### src/rtl/regfile_writeback_unit.sv
// Write-side initiator for the 4x16 register file: zero-fills every register after reset,
// then merges ALU and load writebacks through a small FIFO into one write per clock.
module regfile_writeback_unit #(
  parameter int DATA_WIDTH = 16,
  parameter int ADDR_WIDTH = 2,
  parameter int NUM_REGS   = 4,
  parameter int FIFO_DEPTH = 4
) (
  input  logic                          Clock,
  input  logic                          Reset_n,
  input  logic                          AluValid,
  input  logic [ADDR_WIDTH-1:0]         AluRD,
  input  logic [DATA_WIDTH-1:0]         AluData,
  output logic                          AluReady,
  input  logic                          MemValid,
  input  logic [ADDR_WIDTH-1:0]         MemRD,
  input  logic [DATA_WIDTH-1:0]         MemData,
  output logic                          MemReady,
  output logic [ADDR_WIDTH-1:0]         RD,
  output logic [DATA_WIDTH-1:0]         WriteData,
  output logic                          RegWrite,
  output logic                          Busy,
  output logic [$clog2(FIFO_DEPTH):0]   Pending
);

  localparam int PW = $clog2(FIFO_DEPTH);
  localparam int CW = PW + 1;

  typedef enum logic {S_CLEAR, S_RUN} state_e;

  state_e                  state_q;
  logic [ADDR_WIDTH-1:0]   clr_cnt_q;
  logic [CW-1:0]           count_q, count_d;
  logic [PW-1:0]           wr_ptr_q, rd_ptr_q, alu_slot;
  logic [ADDR_WIDTH-1:0]   fifo_rd_q   [FIFO_DEPTH];
  logic [DATA_WIDTH-1:0]   fifo_data_q [FIFO_DEPTH];
  logic [ADDR_WIDTH-1:0]   rd_q;
  logic [DATA_WIDTH-1:0]   wdata_q;
  logic                    regwrite_q, busy_q;
  logic [CW-1:0]           free;
  logic                    run, mem_push, alu_push, pop;

  // Room is judged on the count before this edge's pop, so a same-cycle pop never
  // makes space; when only one slot is free it goes to the (older) load.
  always_comb begin
    run      = (state_q == S_RUN);
    free     = CW'(FIFO_DEPTH) - count_q;
    MemReady = run && (free >= CW'(1));
    AluReady = run && ((free >= CW'(2)) || ((free == CW'(1)) && !MemValid));
    mem_push = MemValid && MemReady;
    alu_push = AluValid && AluReady;
    pop      = run && (count_q != '0);
    alu_slot = wr_ptr_q + PW'(mem_push);
    count_d  = count_q + CW'(mem_push) + CW'(alu_push) - CW'(pop);
  end

  always_ff @(posedge Clock) begin
    if (!Reset_n) begin
      state_q    <= S_CLEAR;
      clr_cnt_q  <= '0;
      count_q    <= '0;
      wr_ptr_q   <= '0;
      rd_ptr_q   <= '0;
      rd_q       <= '0;
      wdata_q    <= '0;
      regwrite_q <= 1'b0;
      busy_q     <= 1'b1;
    end else begin
      case (state_q)
        S_CLEAR: begin
          regwrite_q <= 1'b1;
          rd_q       <= clr_cnt_q;
          wdata_q    <= '0;
          clr_cnt_q  <= clr_cnt_q + ADDR_WIDTH'(1);
          if (clr_cnt_q == ADDR_WIDTH'(NUM_REGS - 1)) begin
            state_q <= S_RUN;
            busy_q  <= 1'b0;
          end
        end
        S_RUN: begin
          if (mem_push) begin
            fifo_rd_q[wr_ptr_q]   <= MemRD;
            fifo_data_q[wr_ptr_q] <= MemData;
          end
          if (alu_push) begin
            fifo_rd_q[alu_slot]   <= AluRD;
            fifo_data_q[alu_slot] <= AluData;
          end
          wr_ptr_q <= wr_ptr_q + PW'(mem_push) + PW'(alu_push);
          if (pop) begin
            rd_q       <= fifo_rd_q[rd_ptr_q];
            wdata_q    <= fifo_data_q[rd_ptr_q];
            rd_ptr_q   <= rd_ptr_q + PW'(1);
            regwrite_q <= 1'b1;
          end else begin
            regwrite_q <= 1'b0;
          end
          count_q <= count_d;
        end
        default: state_q <= S_CLEAR;
      endcase
    end
  end

  assign RD        = rd_q;
  assign WriteData = wdata_q;
  assign RegWrite  = regwrite_q;
  assign Busy      = busy_q;
  assign Pending   = count_q;

endmodule

### config.mk
export PLATFORM = asap7
export DESIGN_NAME = regfile_writeback_unit
export DESIGN_NICKNAME = d
export VERILOG_FILES = /design/src/rtl/regfile_writeback_unit.sv
export SDC_FILE = /design/constraint.sdc
export NUM_CORES = 1
export LEC_CHECK = 0
export BUFFER_PORTS_ARGS = -buffer_cell BUFx3_ASAP7_75t_R
export CORE_ASPECT_RATIO = 0.5
export CORE_MARGIN = 1
export CORE_UTILIZATION = 40
export CORNER = WC
export CTS_CLUSTER_DIAMETER = 25
export DETAILED_ROUTE_END_ITERATION = 16
export PLACE_DENSITY = 0.58
export SLEW_MARGIN = 15
export SYNTH_ARGS = -nofsm -noshare
export SYNTH_HDL_FRONTEND = slang
export SYNTH_SLANG_ARGS = --single-unit
### constraint.sdc
# times in ps, capacitances in fF
create_clock -name Clock -period 1520 [get_ports Clock]
set_clock_uncertainty 15 [all_clocks]
set_input_delay 0 -clock Clock [delete_from_list [all_inputs] [get_ports Clock]]
set_output_delay 0 -clock Clock [all_outputs]
set_load 0.5 [all_outputs]
==> results of run 1 <==
[per-layer routing]
metal,share of wire (%),routed length (um),vias to the layer above
M1,-,-,2904
M6,0,0,0
M5,2.1,55,0
M2,43,1150,4354
M7,0,0,-
M4,10,269,55
M3,45,1200,515
[final cells by class]
type                            instances  share of cell area, %
Multi-Input combinational cell        476                   51.0
Sequential cell                       104                   27.6
Timing Repair Buffer                  191                   13.8
Inverter                               85                   3.41
Tap cell                               80                   2.12
Clock buffer                           12                   1.75
Clock inverter                          4                  0.305
[worst min path at each step]
stage / from / endpoint / slack (ps) / cells after the start
final: AluData[3] / fifo_data_q[1][3] / 3 / 4
after global routing: AluData[3] / fifo_data_q[1][3] / 2 / 4
after CTS: AluData[3] / fifo_data_q[1][3] / 0.2 / 4
after detailed placement: Reset_n / clr_cnt_q[1] / 39 / 2
after global placement: Reset_n / clr_cnt_q[1] / 39 / 2
after floorplan: Reset_n / run / 0.3 / 2
[cells in the final DEF, fill, tap and decap left out, types with 2 or more instances in the layout]
master    instances
NOR2x1            4
NAND2x1          43
AND4x1            4
OA21x2           60
AO31x2           20
AOI21x1           3
AO211x2          37
OR3x1            43
BUFx3            65
BUFx4f            3
AND3x1           62
AND2x2            9
OAI21x1           2
AO21x1           77
XNOR2x2           3
OR4x1            23
INVx1            83
INVx3             3
OA211x2          57
INVx2             2
NAND2x2           3
BUFx8             9
DFFHQNx1        103
AOI221x1         18
BUFx2           123
[through the flow]
step | total power, W | setup slack [ps] | util (%) | cell area, um^2 | hold WS, ps
floorplan | 0.000138 | 990 | - | 97.4 | 0.337
global placement | 0.000145 | 699 | 41.6 | 98.9 | 38.6
detailed placement | 0.000146 | 685 | 41.7 | 99.2 | 39.2
CTS | 0.000194 | 685 | 46.0 | 109 | 0.179
global route | 0.000200 | 647 | 46.1 | 110 | 1.74
finish | 0.000194 | 671 | 46.1 | 110 | 3.13
[report_power, final]
| part | internal [W] | switching (W) |
|---|---|---|
| Combinational | 0.0000353 | 0.0000233 |
| Clock | 0.0000200 | 0.0000229 |
| Sequential | 0.0000831 | 0.00000792 |
| Total | 0.000138 | 0.0000542 |
[cells by family (layout without fill, tap and decap cells)]
group / Yosys count / after routing / synth area share [%]
buffers and inverters: 171 / 292 / 11.4
adders and majority gates: 2 / 2 / 0.344
DFF: 104 / 104 / 31.2
xor gates and xnor gates: 4 / 4 / 0.659
AOI/OAI and AO/OA: 275 / 275 / 38.2
and+or+nand+nor: 195 / 195 / 18.3
[state kept, by name (all words and copies together), names as in the netlist, 2 cells and up, named ones only]
name / flops
Pending: 3
RD: 2
WriteData: 16
clr_cnt_q: 2
fifo_data_q: 64
fifo_rd_q: 8
rd_ptr_q: 2
wr_ptr_q: 2
[critical path, stage by stage, from the launching register on]
cell and delay (ps):
DFFHQNx1 146, INVx1 109, OA211x2 156, BUFx2 95
XNOR2x2 105, AND4x2 124, OA21x2 59
==> run_results.csv, run 1 <==
group,metric,value,unit
global_routing,m4_usage,2.50,%
synth,yosys_warnings,1,
cts,h-tree-depth,3,
synth,yosys-top-cells-count,"DFFHQNx1 (104), INVx1 (83), AO21x1 (77), BUFx2 (71), AND3x1 (62)",
synth,yosysMostFrequentCell,"DFFHQNx1",
final_layout,area.growth.synth_to_final,12.8,%
synth,postSynthCellCount,751,
synth,synthFlopType,"DFFHQNx1",
sta,setup_viol,0,
synth,yosys.area.top_type_share,31.2,%
sta,finalCritPeriodShare,55.9,%
sta,worstMarginPinSlew,273,ps
sta,rsz0062_at_grt,"false",
worst_setup_path,r2r_slack,671,ps
sta,slew_headroom,14.7,%
synth,synth_cell_types,32,
cts,clock_latency,83,ps
global_routing,gr-usage-m2,26.2,%
min_path,hp-class,"primary input to flop",
global_routing,grt_pass1_wl,3940,um
cts,clockRootBuffer,"BUFx8",
worst_setup_path,startpoint_type,"flop",
final_layout,multiInputGateArea,56.0,um^2
flow_run,max_cap_viol_count,0,
synth,synth_area_leaders,"DFFHQNx1 (31%), AO211x2 (8.9%), AO21x1 (6.9%)",
global_routing,grt_pass1_vias,6879,
final_layout,nets,908,
sta,slew_violations,0,
synth,avgSynthCellArea,0.130,um^2
die,coreArea,238,um^2
drt,wl,2670,um
worst_setup_path,reg2reg_from,"run",
cts,cts_buffers,9,
worst_setup_path,critPathMaxFanout,28,
place,gp_congestion,0.559,
sta,fmax,1180,MHz
cts,cts_tree,"done",
drt,drc_errors,0,
cts,postCtsSetupRepairBufs,0,
synth,ys_ff_latch,104,
global_routing,overflow,0,
worst_setup_path,r2r-end,"fifo_data_q[3][5]",
global_routing,grt_usage,10.4,%
drt,routed_via_density,8.22,
die,floorplan.initialDensity,40.9,%
synth,async_flop_share,0,%
sta,tns,0,ps
synth,synth_area,97.4,um^2
sta,final.min_clock_period,849,ps
power_and_ir_drop,ir_drop,0.766,mV
place,placedCellCount,823,
drt,antenna_left,0,
worst_setup_path,ff2ff_path_depth,6,
global_routing,grt_max_degree,57,
final_layout,drive_gt1_share,46.4,%
worst_setup_path,crit_arrival,897,ps
cts,cts.clk_slew.worst_paths,28,ps
cts,clockBufferDepth,2,
sta,finalHoldViolCount,0,
final_layout,num-fill-cells,1210,
cts,numClockSinks,104,
worst_setup_path,critPathLaunch,"run",
drt,routedWlPerCell,2.80,um
synth,syn-num-nets,792,
drt,drtPass1Iterations,4,
die,dieArea,314,um^2
drt,first_iter_violations,188,
die,io_pins,65,
global_routing,use_m3,19.5,%
power_and_ir_drop,p_per_area,1770,mW/mm^2
worst_setup_path,crit_end,"fifo_data_q[3][5]",
worst_setup_path,required,1568,ps
final_layout,n_antenna_cell,0,
power_and_ir_drop,p_leak,1390,nW
die,die_h,13.0,um
final_layout,fin_cells,952,
synth,ys_seq_area_share,31.2,%
die,die_w,24.1,um
worst_setup_path,critPathCaptureType,"flop",
place,hpwlAfterDp,1580,um
die,rows,40,
final_layout,layout.area.seq,30.4,um^2
cts,cts_resized,0,
drt,vias,7828,
cts,cts_hold_buf,110,
worst_setup_path,worstSetupPathType,"flop to flop",
global_routing,top_usage_layer,"M2",
status,status,"complete, no violations",
place,portBuffers,64,
synth,synth_top_area_cell,"DFFHQNx1",
Note: power is estimated with default switching activity, not from simulation.
==> inputs of run 2 (changes only) <==
- clock period: 1520 -> 820 ps (I/O delays scaled with it)
==> run 2 against run 1 <==
  * Global-route usage up 0.10 points
  * Maximum frequency up 24%
  * Worst setup slack worse by 540 ps
  * Die area unchanged
  * Design area up 0.69%
  * Clock power up 88%
  * Non-clock buffer count up 5
  * Sequential cell count unchanged
  * Sequential power up 85%
  * Critical path depth down 1
  * Combinational power up 84%
  * Largest power group unchanged
==> run_results.csv, run 2 (synthesized netlist as in run 1, its figures left out) <==
group,metric,value,unit
die,floorplan.initialDensity,40.9,%
global_routing,grt_pass1_vias,6958,
worst_setup_path,worstSetupPathType,"flop to flop",
cts,cts_resized,0,
cts,cts_buffers,9,
cts,numClockSinks,104,
place,hpwlAfterDp,1620,um
sta,final.min_clock_period,686,ps
power_and_ir_drop,total_power,0.000360,W
power_and_ir_drop,swShare,28.8,%
cts,clockBufferDepth,2,
drt,first_iter_violations,199,
final_layout,utilization,46.5,%
sta,tns,0,ps
worst_setup_path,cp_top_family,"compound AO/OA/AOI/OAI gates",
worst_setup_path,critPathCaptureType,"flop",
drt,vias,7831,
worst_setup_path,crit_buf_inv,1,
cts,clockRootBuffer,"BUFx8",
place,dpl-instance-area,99.3,um^2
drt,drc_errors,0,
min_path,min_to,"fifo_data_q[3][2]",
die,die_w,24.1,um
cts,h-tree-depth,3,
final_layout,drive_gt1_share,46.8,%
place,gp_congestion,0.581,
worst_setup_path,required,869,ps
sta,slew_headroom,14.8,%
die,coreArea,238,um^2
worst_setup_path,reg2reg_from,"run",
drt,wl,2720,um
power_and_ir_drop,combPwrFrac,30.5,%
worst_setup_path,critPathMostFrequentCell,"AO31x2",
worst_setup_path,crit_arrival,735,ps
sta,setup_viol,0,
final_layout,area.growth.synth_to_final,13.6,%
power_and_ir_drop,power.internal,0.000255,W
min_path,hp-class,"primary input to flop",
worst_setup_path,crit_chain,"INVx1, OA211x2, AO31x2, AO22x2, AO31x2",
cts,postCtsSetupRepairBufs,0,
worst_setup_path,ff2ff_path_depth,5,
sta,worstMarginPinSlew,273,ps
final_layout,largest_reg_flops,64,
die,io_pins,65,
worst_setup_path,startpoint_type,"flop",
final_layout,n_antenna_cell,0,
worst_setup_path,slowest_stage,"DFFHQNx1",
final_layout,stdcell_area,111,um^2
drt,routed_via_density,8.18,
sta,finalHoldViolCount,0,
worst_setup_path,slowest_delay,144,ps
drt,drtPass1Iterations,4,
die,dieArea,314,um^2
power_and_ir_drop,p_per_area,3260,mW/mm^2
global_routing,grt_pass1_wl,3980,um
status,status,"complete, no violations",
min_path,hold_depth,4,
global_routing,overflow,0,
sta,slew_violations,0,
cts,cts.clk_slew.worst_paths,30,ps
final_layout,nets,913,
worst_setup_path,critPathMaxFanout,27,
sta,rsz0062_at_grt,"false",
power_and_ir_drop,clkPwrFrac,22.5,%
power_and_ir_drop,p_leak,1390,nW
worst_setup_path,r2r_slack,134,ps
final_layout,mostFrequentLayoutCells,"BUFx2 (127), DFFHQNx1 (103), INVx1 (83), AO21x1 (77), BUFx3 (65)",
sta,finalCritPeriodShare,83.6,%
flow_run,max_cap_viol_count,0,
power_and_ir_drop,ir_drop,1.29,mV
sta,fmax,1460,MHz
cts,cts_tree,"done",
worst_setup_path,r2r-end,"fifo_data_q[1][8]",
global_routing,grt_max_degree,49,
cts,clock_latency,83,ps
power_and_ir_drop,switchingPower,0.000104,W
die,rows,40,
drt,routedWlPerCell,2.84,um
min_path,hold_start,"AluData[2]",
power_and_ir_drop,p_seq_share,47.0,%
final_layout,regMostFlops,"fifo_data_q",
die,die_h,13.0,um
place,portBuffers,64,
drt,antenna_left,0,
global_routing,grt_usage,10.5,%
final_layout,num-fill-cells,1175,
final_layout,final_common_cell,"BUFx2",
## run 2: cell types whose count changed in the layout (fill, tap and decap cells not counted), sizes merged
| cell | delta |
|---|---|
| BUF | +4 |
| CKINVDC | +2 |
| INV | -1 |
## run 2: power by group through the flow
stage	logic (W)	clock network, W	registers, W
after floorplan	0.0000833	0	0.000171
after global placement	0.0000948	0	0.000174
after detailed placement	0.0000956	0	0.000174
after CTS	0.000109	0.0000811	0.000169
after global routing	0.000115	0.0000847	0.000171
final	0.000110	0.0000810	0.000169
## run 2: repair_timing
item,4_1_cts,5_1_grt
hold buffers,109,2
endpoints found under the hold margin,87,2
endpoints found under the setup margin,0,0
## run 2: metrics by stage
| stage | worst slack [ps] | hold WS [ps] | std cells |
|---|---|---|---|
| floorplan | 290 | 0.337 | 751 |
| global placement | 160 | 40.6 | 826 |
| detailed placement | 148 | 40.1 | 826 |
| CTS | 126 | 0.306 | 951 |
| global route | 121 | 1.70 | 957 |
| finish | 134 | 6.24 | 957 |
## run 2: worst register-to-register path, delay by kind of cell (launching register included)
kind	cells	stage delay (ps)
buffers and inverters	1	39
DFF	1	144
AOI/OAI and AO/OA	4	470
## run 2: area by class of cell
class,count,area [um^2],share of cell area (%)
Clock buffer,11,1.81,1.64
Clock inverter,5,0.860,0.778
Inverter,85,3.75,3.39
Multi-Input combinational cell,476,56.0,50.6
Sequential cell,104,30.4,27.5
Tap cell,80,2.33,2.11
Timing Repair Buffer,196,15.5,14.0
## run 2: how the worst max path moves through the flow
stage	start	end	slack, ps	cells after the start
finish	run	fifo_data_q[1][8]	134	5
global route	run	fifo_data_q[1][0]	121	5
global placement	wr_ptr_q[1]	fifo_data_q[0][10]	160	5
detailed placement	run	fifo_data_q[1][13]	148	5
floorplan	Pending[0]	Pending[0]	290	8
CTS	wr_ptr_q[1]	fifo_data_q[0][0]	126	6
## run 2: metal layers
metal,track usage (%),routed length (um),share of wire [%],vias to the layer above
M1,-,-,-,2914
M7,0,0,0,-
M4,2.77,257,9.5,71
M6,0,0,0,0
M5,2.54,71,2.6,0
M3,19.0,1180,44,523
M2,26.9,1200,44,4323
